<file path="src/rtl/pe_row_sched.sv">
// Sequencer for one binary PE row: weight-tile loads, window issue, psum source select and
// latency-matched psum write-back. Optional stall counter: define PE_ROW_SCHED_STALL_CNT_EN.
module pe_row_sched #(
  parameter int unsigned ROW_LENGTH = 7,
  parameter int unsigned PIX_W      = 10,
  parameter int unsigned PASS_W     = 4
) (
  input  logic              clk_in,
  input  logic              rst_in,
  input  logic              start_in,
  input  logic [PIX_W-1:0]  num_pix_in,
  input  logic [PASS_W-1:0] num_pass_in,
  output logic              busy_out,
  output logic              done_out,
  output logic              wgt_load_out,
  output logic [PASS_W-1:0] wgt_tile_out,
  input  logic              act_valid_in,
  output logic              act_ready_out,
  output logic              psum_sel_out,
  output logic [PIX_W-1:0]  psum_rd_addr_out,
  output logic              psum_wr_en_out,
  output logic [PIX_W-1:0]  psum_wr_addr_out,
  output logic              final_out,
  output logic [15:0]       stall_cnt_out
);

  localparam int unsigned PE_LAT = ROW_LENGTH;

  typedef enum logic [2:0] {StIdle, StLoadW, StStream, StDrain, StDone} state_e;

  state_e              state_q;
  logic [PIX_W-1:0]    num_pix_q, pix_cnt_q, wr_cnt_q;
  logic [PASS_W-1:0]   num_pass_q, pass_q;
  logic [PE_LAT-1:0]   vpipe_q;
  logic                issue, last_pass, last_wr, in_flight;

  always_comb begin
    in_flight        = (state_q == StStream) || (state_q == StDrain);
    act_ready_out    = (state_q == StStream) && (pix_cnt_q < num_pix_q);
    issue            = act_valid_in && act_ready_out;
    psum_rd_addr_out = act_ready_out ? pix_cnt_q : '0;
    psum_sel_out     = act_ready_out && (pass_q != '0);
    // Tail of the valid pipe marks a row result leaving the last PE.
    psum_wr_en_out   = in_flight && vpipe_q[PE_LAT-1];
    psum_wr_addr_out = psum_wr_en_out ? wr_cnt_q : '0;
    last_pass        = (pass_q == num_pass_q - PASS_W'(1));
    last_wr          = (wr_cnt_q == num_pix_q - PIX_W'(1));
    final_out        = psum_wr_en_out && last_pass;
    busy_out         = (state_q != StIdle);
    done_out         = (state_q == StDone);
    wgt_load_out     = (state_q == StLoadW);
    wgt_tile_out     = pass_q;
  end

  always_ff @(posedge clk_in or negedge rst_in) begin
    if (!rst_in) begin
      state_q    <= StIdle;
      num_pix_q  <= '0;
      num_pass_q <= '0;
      pix_cnt_q  <= '0;
      wr_cnt_q   <= '0;
      pass_q     <= '0;
      vpipe_q    <= '0;
    end else begin
      if (in_flight) begin
        vpipe_q <= (vpipe_q << 1) | PE_LAT'(issue);
      end
      if (psum_wr_en_out) begin
        wr_cnt_q <= wr_cnt_q + PIX_W'(1);
      end
      unique case (state_q)
        StIdle: begin
          if (start_in) begin
            if (num_pix_in == '0 || num_pass_in == '0) begin
              state_q <= StDone;
            end else begin
              num_pix_q  <= num_pix_in;
              num_pass_q <= num_pass_in;
              pass_q     <= '0;
              state_q    <= StLoadW;
            end
          end
        end
        StLoadW: begin
          pix_cnt_q <= '0;
          wr_cnt_q  <= '0;
          state_q   <= StStream;
        end
        StStream: begin
          if (issue) begin
            pix_cnt_q <= pix_cnt_q + PIX_W'(1);
            if (pix_cnt_q + PIX_W'(1) == num_pix_q) begin
              state_q <= StDrain;
            end
          end
        end
        StDrain: begin
          // Next pass may read the buffer only once every write of this pass has landed.
          if (psum_wr_en_out && last_wr) begin
            if (last_pass) begin
              state_q <= StDone;
            end else begin
              pass_q  <= pass_q + PASS_W'(1);
              state_q <= StLoadW;
            end
          end
        end
        StDone: begin
          state_q <= StIdle;
        end
        default: begin
          state_q <= StIdle;
        end
      endcase
    end
  end

`ifdef PE_ROW_SCHED_STALL_CNT_EN
  logic        start_ok;
  logic [15:0] stall_cnt_q;

  assign start_ok = start_in && (state_q == StIdle);

  always_ff @(posedge clk_in or negedge rst_in) begin
    if (!rst_in) begin
      stall_cnt_q <= '0;
    end else if (start_ok) begin
      stall_cnt_q <= '0;
    end else if (act_ready_out && !act_valid_in && stall_cnt_q != 16'hFFFF) begin
      stall_cnt_q <= stall_cnt_q + 16'd1;
    end
  end

  assign stall_cnt_out = stall_cnt_q;
`else
  assign stall_cnt_out = '0;
`endif

endmodule

</file>
<file path="config.mk">
export PLATFORM = asap7
export DESIGN_NAME = pe_row_sched
export DESIGN_NICKNAME = d
export VERILOG_FILES = /design/src/rtl/pe_row_sched.sv
export SDC_FILE = /design/constraint.sdc
export NUM_CORES = 1
export LEC_CHECK = 0
export ABC_AREA = 1
export BUFFER_PORTS_ARGS = -buffer_cell BUFx3_ASAP7_75t_R
export CORE_UTILIZATION = 64
export CORNER = TC
export DETAILED_ROUTE_END_ITERATION = 16
export PLACE_DENSITY_LB_ADDON = 0.08
export SYNTH_ARGS = -nofsm -noshare
export SYNTH_HDL_FRONTEND = slang
export SYNTH_SLANG_ARGS = --single-unit
</file>
<file path="constraint.sdc">
# times in ps, capacitances in fF
create_clock -name clk_in -period 660 [get_ports clk_in]
set_input_delay 165 -clock clk_in [delete_from_list [all_inputs] [get_ports clk_in]]
set_output_delay 165 -clock clk_in [all_outputs]
set_load 2 [all_outputs]
</file>
Word-level counts from Yosys, hierarchy flattened
Cells that the tools add are included.

Add/subtract/negate cells: 5. $lt $le $gt $ge: 1. Equal/unequal tests: 13. Mux-type cells: 18. Bitwise logic cells: 2. Reduce and logical (&&, ||, !) cells: 20.

Operators with widths (number): 10-bit two-way mux (5); 10-bit by 1-bit adder with 10-bit output (second input constant) (2); 10-bit == test (2); 10-bit case mux with 2 select lines (1); 3-bit two-way mux (6); 4-bit two-way mux (4); 3-bit case mux with 4 select lines (1); 10-bit zero test (1); 10-bit < comparator (1); 10-bit by 1-bit subtractor with 10-bit output (second input constant) (1); 2-bit inequality test (second input constant) (4); 4-bit case mux with 2 select lines (1); 7-bit by 1-bit OR with 7-bit output (1); 3-bit by 2-bit == test with 1-bit output (second input constant) (2); 1-bit logical AND (6); 2-bit nonzero test (3); 5-bit AND reduction (1); 4-bit by 1-bit adder with 4-bit output (second input constant) (1); 4-bit == test (1); 4-bit zero test (1); 2-bit by 1-bit inequality test with 1-bit output (second input constant) (2); 4-bit AND reduction (1); 4-bit nonzero test (1); 4-bit by 1-bit subtractor with 4-bit output (second input constant) (1); other kinds (8) (9).

Bits in registers: 48. Input port bits: 18. Output and inout bits: 47. Logic and storage cells: 66.

Logic depth before layout (Yosys ltp)
Gate-level depths: netlist (run 1).

Depth after elaboration: 6. Gate-level depth with buffers: 12. Depth with buffers taken out: 12.

Worst setup path after synthesis (run 1)
No wires, ideal clock.

Kind: register -> output. Start: register num_pix_q[2]. End: output psum_rd_addr_out[0]. Arrival: 288.8 ps. Data required time: 495.0 ps. Path slack: 206.2 ps. Cell stages (with the launch flop): 8. Path buffers: 1. Cells stage by stage: DFFASRHQNx1 > XOR2x2 > OR4x1 > OR3x1 > NAND2x1 > NOR2x1 > BUFx2 > AND2x2.

Cells in the longest elaborated chain, start to end: 3.

Ends and longest elaborated chain: from (decl) (RTL line 32) `logic [PIX_W-1:0] num_pix_q, pix_cnt_q, wr_cnt_q;`; from (signal assigned) (RTL line 77) `num_pix_q <= num_pix_in;`; 10-bit < comparator (RTL line 39) `act_ready_out = (state_q == StStream) && (pix_cnt_q < num_pix_q);`; 1-bit logical AND (RTL line 39); net act_ready_out (RTL line 18) `output logic act_ready_out,`; 10-bit two-way mux (RTL line 41) `psum_rd_addr_out = act_ready_out ? pix_cnt_q : '0;`; to (decl) (RTL line 20) `output logic [PIX_W-1:0] psum_rd_addr_out,`.

The timed path passes the listed nets, and every way through them passes these cells.

Worst setup path in the final report (run 1)
Start: register num_pix_q[4]. End: output psum_sel_out.

Cells in the longest elaborated chain, start to end: 3.

Ends and longest elaborated chain: 10-bit < comparator (RTL line 39); 1-bit logical AND (RTL line 39); 1-bit logical AND (RTL line 42) `psum_sel_out = act_ready_out && (pass_q != '0);`; to (decl) (RTL line 19) `output logic psum_sel_out,`.

No other way between the ends.

==> run metrics, run 1 <==
Max FO, Critical Path=14; Final ANT Viol Nets=0; Slew headroom=0.5012; Setup Skew=6.509 ps; Leak Pwr=0.05091 uW; most frequent CP cell=NOR2x1; Worst VDD drop=2.557 mV; GRT overflow=0; sequential-to-total area share from yosys stat=0.2970; GRT Overall Usage=0.1020; Largest delay share family, worst path=simple AND/OR/NAND/NOR gates; post-synthesis register bit count=48; Reg2Reg Depth=9; Slew Viols, Final=0; WHS Path Cells=1; final hold violations=0; via count=4244; final worst path period need=591.2 ps; WHS Endpoint=vpipe_q[5]; WP buf/inv=2; min-delay worst type=reg -> reg; RSZ-0062 raised after global routing=no; HPWL Detailed=919.9 microns; crit-path max cell delay=112 ps; H-tree depth=2; clock sink total=48; leading area contributor after synthesis=DFFASRHQNx1; Die Height=11.78 microns; First DRT Iteration DRCs=82; placed inst area=67.39 sq um; post-synthesis async set-or-reset flop share=1.000; # resized after CTS=0; crit share post-route=0.8958; WL M4=110 microns; Pwr Density=7429 mW/mm^2; Post-synth top cells=65 x INVx1, 56 x NAND2x1, 48 x DFFASRHQNx1; syn_area_per_cell=0.1243 sq um; CP endpoint kind=output pin; Reg2Reg Setup Slack=188 ps; worst min-delay path startpoint=vpipe_q[4]; total core area=91.85 sq um; clk buf depth=2; yosys warns=1; CTS root buffer=BUFx2; die area=138.9 sq um; hold buffer count at CTS=0; DRC=0; Port Buffers=48; crit path cell chain=INVx3 -> NOR2x1 -> MAJx2 -> AO21x1 -> AOI21x1 -> NAND2x1 -> NOR2x1 -> AND2x2 -> BUFx3; Area contributors post-synth=DFFASRHQNx1 30%, OAI21x1 8.6%, NAND2x1 8.0%; highest metal used=M5; Main synth FF type=DFFASRHQNx1; Final TNS setup=0 ps; number of buffers created by CTS=5; status=completed; FMAX=1.691 GHz; wire length on M3=569 microns; WL/cell=1.748 microns; overall power=505.9 uW; M2 wire length=408 microns; cell count after synthesis=493; IO Pins=65; number of global-route vias before repair=3932; ant diodes=0; pin count of the biggest net entering global routing=49; FF-to-FF End=pix_cnt_q[5]; gpl congestion=0.5950; Layout area overhead=11.16%; Detailed Route WL=1131 microns; Worst Setup Start Kind=flip-flop; Worst EP required=495 ps; Starting Density=0.6670; count leader, synth=INVx1; slowest cell on the critical path=DFFASRHQNx1; R2R Path Start=num_pix_q[4]; Setup Buffers After CTS=0; Clock Latency Late Sink=58 ps; DR pass1 iterations=3; fraction of layout cells with a size suffix above 1=0.2357; Die X=11.78 microns; max-cap violation count=0; Slew @ Worst Pin=159.6 ps; # setup viols final=0; nets=594; distinct cell type count of the synthesized netlist=36; Synth Cell Area=61.27 sq um; crit path DAT=426 ps; Clock transition at path regs=45 ps; # rows=35; Synth top area share=0.2970; first-pass GRT wire length=1840 microns; vias per inst=6.560; fin area=68.10 sq um; CP Class=reg -> out; CTS tree=done
## placed cells by master, fill, tap and decap left out, types with 7 or more instances in the layout
cell | netlist | layout
NAND3x1 | 14 | 14
NOR2x1 | 43 | 43
NAND2x1 | 56 | 56
TIELOx1 | 1 | 16
AND3x1 | 38 | 38
DFFASRHQNx1 | 48 | 48
INVx1 | 65 | 65
AOI21x1 | 18 | 18
TIEHIx1 | 1 | 48
XOR2x2 | 28 | 28
AO21x1 | 33 | 33
OA21x2 | 7 | 7
AND2x2 | 17 | 17
BUFx3 | 4 | 49
OAI21x1 | 45 | 45
## where the power goes
group          switching (uW)  internal [uW]
Combinational             197            128
Sequential               39.2           97.6
Clock                    28.5           16.2
## kinds of logic after synthesis
| family | count (synthesis) | synth area share |
|---|---|---|
| compound gates | 106 | 0.1866 |
| xor+xnor | 33 | 0.08686 |
| other cells | 2 | 0.001428 |
| simple gates | 193 | 0.3160 |
| buf+inv | 106 | 0.1014 |
| fa+ha+maj | 5 | 0.01071 |
| flops | 48 | 0.2970 |
## area by class of cell
type / count / area, sq um
Clock buffer: 7 / 0.6415
Clock inverter: 1 / 0.07290
Fill cell: 520 / 23.75
Inverter: 70 / 3.149
Multi-Input combinational cell: 337 / 36.77
Sequential cell: 48 / 18.20
Tap cell: 70 / 2.041
Tie cell: 64 / 2.799
Timing Repair Buffer: 50 / 4.432
## stage by stage
stage / setup WS (ps) / hold slack (ps) / util / instances
2_1_floorplan: 206.2 / 54.67 / - / 555
3_3_place_gp: 146.1 / 55.56 / 0.7321 / 638
3_5_place_dp: 142.0 / 56.16 / 0.7337 / 639
4_1_cts: 69.02 / 53.68 / 0.7414 / 647
5_1_grt: 50.22 / 55.42 / 0.7414 / 647
6_report: 68.78 / 53.23 / 0.7414 / 647
## per-layer routing
layer	global-route usage	up-vias
M4	0.02529	43
M7	0	-
M3	0.2112	239
M5	0.02768	0
M2	0.2337	2308
M1	-	1654
M6	0	0
## registers in the layout, indices dropped and copies added, names as in the netlist
signal and count:
vpipe_q 7, pix_cnt_q 10, state_q 3, wgt_tile_out 4, num_pass_q 4, num_pix_q 10
wr_cnt_q 10
## worst reg2reg max path, delay by kind of cell (launching register included)
family / cells / stage delay [ps]
and+or+nand+nor: 5 / 152
AOI/OAI and AO/OA: 2 / 94
xor gates and xnor gates: 1 / 54
DFF: 1 / 112
buffers and inverters: 1 / 47
## how the worst max path moves through the flow
stage | from | endpoint | slack (ps) | depth (start not counted)
floorplan | num_pix_q[2] | psum_rd_addr_out[0] | 206 | 7
global placement | num_pix_q[4] | psum_rd_addr_out[9] | 146 | 9
detailed placement | num_pix_q[4] | psum_rd_addr_out[9] | 142 | 9
CTS | num_pix_q[4] | psum_rd_addr_out[9] | 69 | 9
global route | num_pix_q[4] | psum_sel_out | 50 | 9
finish | num_pix_q[4] | psum_sel_out | 69 | 9
Power figures use the tool's default switching activity.
==> run 2, diff against run 1 <==
--- a/config.mk
+++ b/config.mk
@@ -5,9 +5,8 @@
 export SDC_FILE = /design/constraint.sdc
 export NUM_CORES = 1
 export LEC_CHECK = 0
-export ABC_AREA = 1
 export BUFFER_PORTS_ARGS = -buffer_cell BUFx3_ASAP7_75t_R
-export CORE_UTILIZATION = 64
+export CORE_UTILIZATION = 62
 export CORNER = TC
 export DETAILED_ROUTE_END_ITERATION = 16
 export PLACE_DENSITY_LB_ADDON = 0.08
==> run metrics, run 2 <==
Max FO, Critical Path=12; # setup viols final=0; Main synth FF type=DFFASRHQNx1; GRT Overall Usage=0.09762; Starting Density=0.6446; Final ANT Viol Nets=0; Setup WS pre-CTS=180.2 ps; die area=125.3 sq um; vias per inst=6.823; placed inst area=57.78 sq um; Slew @ Worst Pin=242.6 ps; # rows=33; hold buffer count at CTS=0; crit path DAT=393 ps; WHS Path Cells=1; CP Class=reg -> out; pin count of the biggest net entering global routing=49; Clock Latency Late Sink=60 ps; first-pass GRT wire length=1584 microns; clk buf depth=2; Final WS setup=101.9 ps; Layout area overhead=11.82%; Setup Buffers After CTS=0; number of global-route vias before repair=3381; dpl cells=533; biggest regs=num_pix_q x10, pix_cnt_q x10, wr_cnt_q x10; Post-Layout Cell Count=541; Slew Viols, Final=0; FF-to-FF End=wgt_tile_out[1]; H-tree depth=2; Detailed Route WL=977 microns; max-cap violation count=0; GRT overflow=0; final worst path period need=558.1 ps; count leader, synth=DFFASRHQNx1; crit-path max cell delay=97 ps; status=completed; FMAX=1.792 GHz; cell count after synthesis=398; Port Buffers=48; Filler cells=473; CTS tree=done; Final TNS setup=0 ps; syn_area_per_cell=0.1317 sq um; leading area contributor after synthesis=DFFASRHQNx1; DRC=0; Reg2Reg Setup Slack=247 ps; via count=3691; most frequent CP cell=OA211x2; ant diodes=0; Worst EP required=495 ps; Slew headroom=0.2418; CTS root buffer=BUFx2; Area contributors post-synth=DFFASRHQNx1 35%, AND3x1 6.7%, XNOR2x2 6.1%; Worst VDD drop=2.660 mV; number of buffers created by CTS=5; total core area=81.31 sq um; min-delay worst type=reg -> reg; Die X=11.19 microns; Pwr Density=8361 mW/mm^2; R2R Path Start=state_q[2]; sequential-to-total area share from yosys stat=0.3471; commonest non-fill, non-tap cells in the layout=48 x BUFx3, 48 x DFFASRHQNx1, 48 x TIEHIx1; clock sink total=48; IO Pins=65; Synth Cell Area=52.42 sq um; Leak Pwr=0.04308 uW; distinct cell type count of the synthesized netlist=37; yosys warns=1; CP endpoint kind=output pin; fraction of layout cells with a size suffix above 1=0.3116; post-synthesis register bit count=48; nets=492; crit path cell chain=XNOR2x2 -> OA211x2 -> OA211x2 -> OAI21x1 -> AND3x1 -> BUFx3; WL/cell=1.806 microns; RSZ-0062 raised after global routing=no; DR pass1 iterations=4; FF+latch area=18.20 sq um; final hold violations=0; Multi-input gate area=29.23 sq um; worst min-delay path startpoint=vpipe_q[4]; gpl congestion=0.5635; slowest cell on the critical path=DFFASRHQNx1; # resized after CTS=0; Worst Setup Start Kind=flip-flop; Post-synth top cells=48 x DFFASRHQNx1, 40 x AND3x1, 35 x NOR2x1; Clock transition at path regs=50 ps; WHS Endpoint=vpipe_q[4]; Min Hold Slack=55.61 ps; HPWL Detailed=751.1 microns; Reg2Reg Depth=7; Setup Skew=8.576 ps; crit share post-route=0.8456; Synth top area share=0.3471; First DRT Iteration DRCs=95; post-synthesis async set-or-reset flop share=1.000; Die Height=11.19 microns; fin area=58.61 sq um
==> run 2: cell types whose count changed in the layout (fill, tap and decap cells not counted), moves of 5 or more <==
cell,before,now
AOI21x1,18,9
NAND3x1,14,3
OA21x2,7,19
INVx1,65,31
OR4x1,4,11
OAI21x1,45,10
OR2x2,1,14
AO21x1,33,19
XOR2x2,28,10
NAND2x1,56,17
OA211x2,1,6
XNOR2x2,3,20
NOR2x1,43,35
OR3x1,6,19
==> run 2: kinds of logic (layout without fill, tap and decap cells) <==
kind of cell	count (synthesis)	in the layout	share of synthesized area
compound gates	73	73	0.1522
xor+xnor	34	34	0.1051
fa+ha+maj	4	4	0.01001
buf+inv	73	88	0.09346
flops	48	48	0.3471
other cells	2	64	0.001669
simple gates	164	164	0.2904
==> run 2: routing by layer <==
metal  GRT usage  wire, microns  part of all wire  up-vias
M7             0              0                 0        -
M6             0              0                 0        0
M5       0.02630             31             0.032        0
M4       0.02857            124              0.13       44
M3        0.1940            474              0.49      269
M2        0.2285            347              0.36     1970
M1             -              -                 -     1408
==> run 2: how the worst max path moves through the flow <==
stage,cells past startpoint,slack (ps),endpoint,from
2_1_floorplan,7,218,psum_sel_out,num_pix_q[2]
3_3_place_gp,6,184,psum_sel_out,num_pix_q[2]
3_5_place_dp,6,180,psum_sel_out,num_pix_q[2]
4_1_cts,6,104,psum_sel_out,num_pix_q[2]
5_1_grt,6,94,psum_sel_out,num_pix_q[2]
6_report,6,102,psum_sel_out,num_pix_q[2]
==> run 2: final cells by class <==
| cell class | instances | share of cell area |
|---|---|---|
| clock buffer | 5 | 0.006219 |
| clock inverter | 3 | 0.007960 |
| inverter | 32 | 0.02438 |
| multi-input combinational | 275 | 0.4988 |
| sequential | 48 | 0.3104 |
| tap | 66 | 0.03284 |
| tie | 64 | 0.04776 |
| timing repair buffer | 48 | 0.07164 |
==> run 2: report_power, final <==
group | internal [uW] | switching [uW]
clock network | 10.3 | 30.2
logic | 148 | 141
registers | 110 | 50.4
==> run 2: per-stage QoR <==
step           power [uW]  utilization
2_1_floorplan       430.5            -
3_3_place_gp        445.8       0.7106
3_5_place_dp        450.5       0.7106
4_1_cts             489.7       0.7208
5_1_grt             508.2       0.7208
6_report            490.1       0.7208
==> run 2: critical path: cells and delay by family (launching register included) <==
family | cells | cell delay (ps)
AND/OR/NAND/NOR | 1 | 38
buffers and inverters | 1 | 20
XOR/XNOR | 1 | 52
flip-flops | 1 | 97
AO/OA/AOI/OAI | 3 | 126
==> run 3, diff against run 2 <==
--- a/config.mk
+++ b/config.mk
@@ -5,8 +5,9 @@
 export SDC_FILE = /design/constraint.sdc
 export NUM_CORES = 1
 export LEC_CHECK = 0
+export ABC_AREA = 1
 export BUFFER_PORTS_ARGS = -buffer_cell BUFx3_ASAP7_75t_R
-export CORE_UTILIZATION = 62
+export CORE_UTILIZATION = 59
 export CORNER = TC
 export DETAILED_ROUTE_END_ITERATION = 16
 export PLACE_DENSITY_LB_ADDON = 0.08
==> constraint.sdc (replaced) <==
# times in ps, capacitances in fF
create_clock -name clk_in -period 557 [get_ports clk_in]
set_input_delay 139.25 -clock clk_in [delete_from_list [all_inputs] [get_ports clk_in]]
set_output_delay 139.25 -clock clk_in [all_outputs]
set_load 2 [all_outputs]
==> run metrics, run 3 (synthesis gave the netlist of run 1 again) <==
most common cell after layout, fill and taps aside=INVx1; ant diodes=0; status=completed; Slew @ Worst Pin=163.7 ps; FMAX=1.931 GHz; clock sink total=48; Final TNS setup=0 ps; commonest non-fill, non-tap cells in the layout=65 x INVx1, 56 x NAND2x1, 53 x BUFx3; worst setup path endpoint=psum_rd_addr_out[3]; min-delay worst type=reg -> reg; Reg2Reg Depth=11; IO Pins=65; Slew headroom=0.4885; H-tree depth=2; Die X=12.19 microns; First DRT Iteration DRCs=62; crit-path max cell delay=97 ps; nets=597; DR pass1 iterations=3; pin count of the biggest net entering global routing=49; CTS tree=done; crit share post-route=0.9299; Worst EP required=418 ps; Setup Buffers After CTS=0; Layout area overhead=11.78%; hold buffer count at CTS=0; fraction of layout cells with a size suffix above 1=0.2414; slowest cell on the critical path=DFFASRHQNx1; overall power=603.5 uW; Reg2Reg Setup Slack=164 ps; R2R Path Start=num_pix_q[7]; Die Height=12.19 microns; Setup WS pre-CTS=88.17 ps; final hold violations=0; # setup viols final=0; Clock Latency Late Sink=59 ps; Detailed Route WL=1161 microns; Filler cells=616; critical path launch point=num_pix_q[6]; die area=148.6 sq um; final worst path period need=517.9 ps; vias per inst=6.563; DRC=0; CP Class=reg -> out; biggest regs=num_pix_q x10, pix_cnt_q x10, wr_cnt_q x10; Min Hold Slack=53.63 ps; CP endpoint kind=output pin; M2 wire length=439 microns; CTS root buffer=BUFx2; GRT overflow=0; Worst Setup Start Kind=flip-flop; Final WS setup=39.06 ps; Worst VDD drop=3.162 mV; FF-to-FF End=pix_cnt_q[4]; crit path DAT=379 ps; Starting Density=0.6041; gpl congestion=0.5834; number of buffers created by CTS=5; first-pass GRT wire length=1908 microns; Pwr Density=8812 mW/mm^2; WL M4=98 microns; Port Buffers=48; WL/cell=1.775 microns; Setup Skew=5.988 ps; # rows=37; Leak Pwr=0.05120 uW; wire length on M3=583 microns; Max FO, Critical Path=14; via count=4292; Final ANT Viol Nets=0; RSZ-0062 raised after global routing=no; max-cap violation count=0; number of global-route vias before repair=4030; Slew Viols, Final=0; crit path cell chain=INVx2 -> NOR2x1 -> MAJx2 -> AO21x1 -> AOI21x1 -> NAND2x1 -> NOR2x2 -> AND2x2 -> BUFx3; total core area=101.4 sq um; HPWL Detailed=937.2 microns; clk buf depth=2; GRT Overall Usage=0.09743; Clock transition at path regs=47 ps
==> run 3: cell types whose count changed in the layout (fill, tap and decap cells not counted), sizes merged, moves of 14 or more <==
cell / before / now
XOR2: 10 / 30
NAND2: 17 / 60
XNOR2: 24 / 3
OAI21: 10 / 45
INV: 34 / 72
AO21: 19 / 33
OR3: 20 / 6
==> run 3: how the worst min path moves through the flow <==
| stage | from | endpoint | slack, ps | cells past startpoint |
|---|---|---|---|---|
| after floorplan | vpipe_q[4] | vpipe_q[5] | 55 | 1 |
| after global placement | vpipe_q[3] | vpipe_q[4] | 55 | 1 |
| after detailed placement | vpipe_q[3] | vpipe_q[4] | 57 | 1 |
| after CTS | vpipe_q[4] | vpipe_q[5] | 54 | 1 |
| after global routing | vpipe_q[3] | vpipe_q[4] | 56 | 1 |
| final | vpipe_q[3] | vpipe_q[4] | 54 | 1 |
==> run 3: worst max-delay path, delay by kind of cell (launching register included) <==
family	cells	cell delay (ps)
fa+ha+maj	1	29
simple gates	4	99
flops	1	97
buf+inv	2	53
compound gates	2	38
==> run 3: cell type report <==
class	count	area, sq um	area share
Clock buffer	6	0.5395	0.007877
Clock inverter	2	0.1750	0.002555
Inverter	70	3.149	0.04599
Multi-Input combinational cell	337	36.83	0.5378
Sequential cell	48	18.20	0.2657
Tap cell	74	2.158	0.03151
Tie cell	64	2.799	0.04088
Timing Repair Buffer	53	4.636	0.06770
==> run 3: layer usage <==
metal,track usage,up-vias,share of wire
M1,-,1659,-
M2,0.2294,2361,0.38
M6,0,0,0
M7,0,-,0
M3,0.1982,226,0.50
M4,0.02272,46,0.084
M5,0.02515,0,0.034
==> run 3: repair_timing <==
item,in CTS,in global routing
gates resized for setup,0,1
setup endpoints to repair,0,11
endpoints found under the hold margin,0,0
==> run 3: power by group <==
group | switching (uW) | total [uW] | internal (uW)
combinational | 245 | 398 | 153
clock | 35.6 | 52.8 | 17.2
sequential | 36.8 | 152 | 116
==> run 3: stage by stage <==
step | std cells | instance area, sq um | util
after global placement | 646 | 67.71 | 0.6676
after floorplan | 555 | 63.98 | -
after global routing | 654 | 68.48 | 0.6752
after detailed placement | 646 | 67.71 | 0.6676
after CTS | 654 | 68.42 | 0.6747
final | 654 | 68.48 | 0.6752
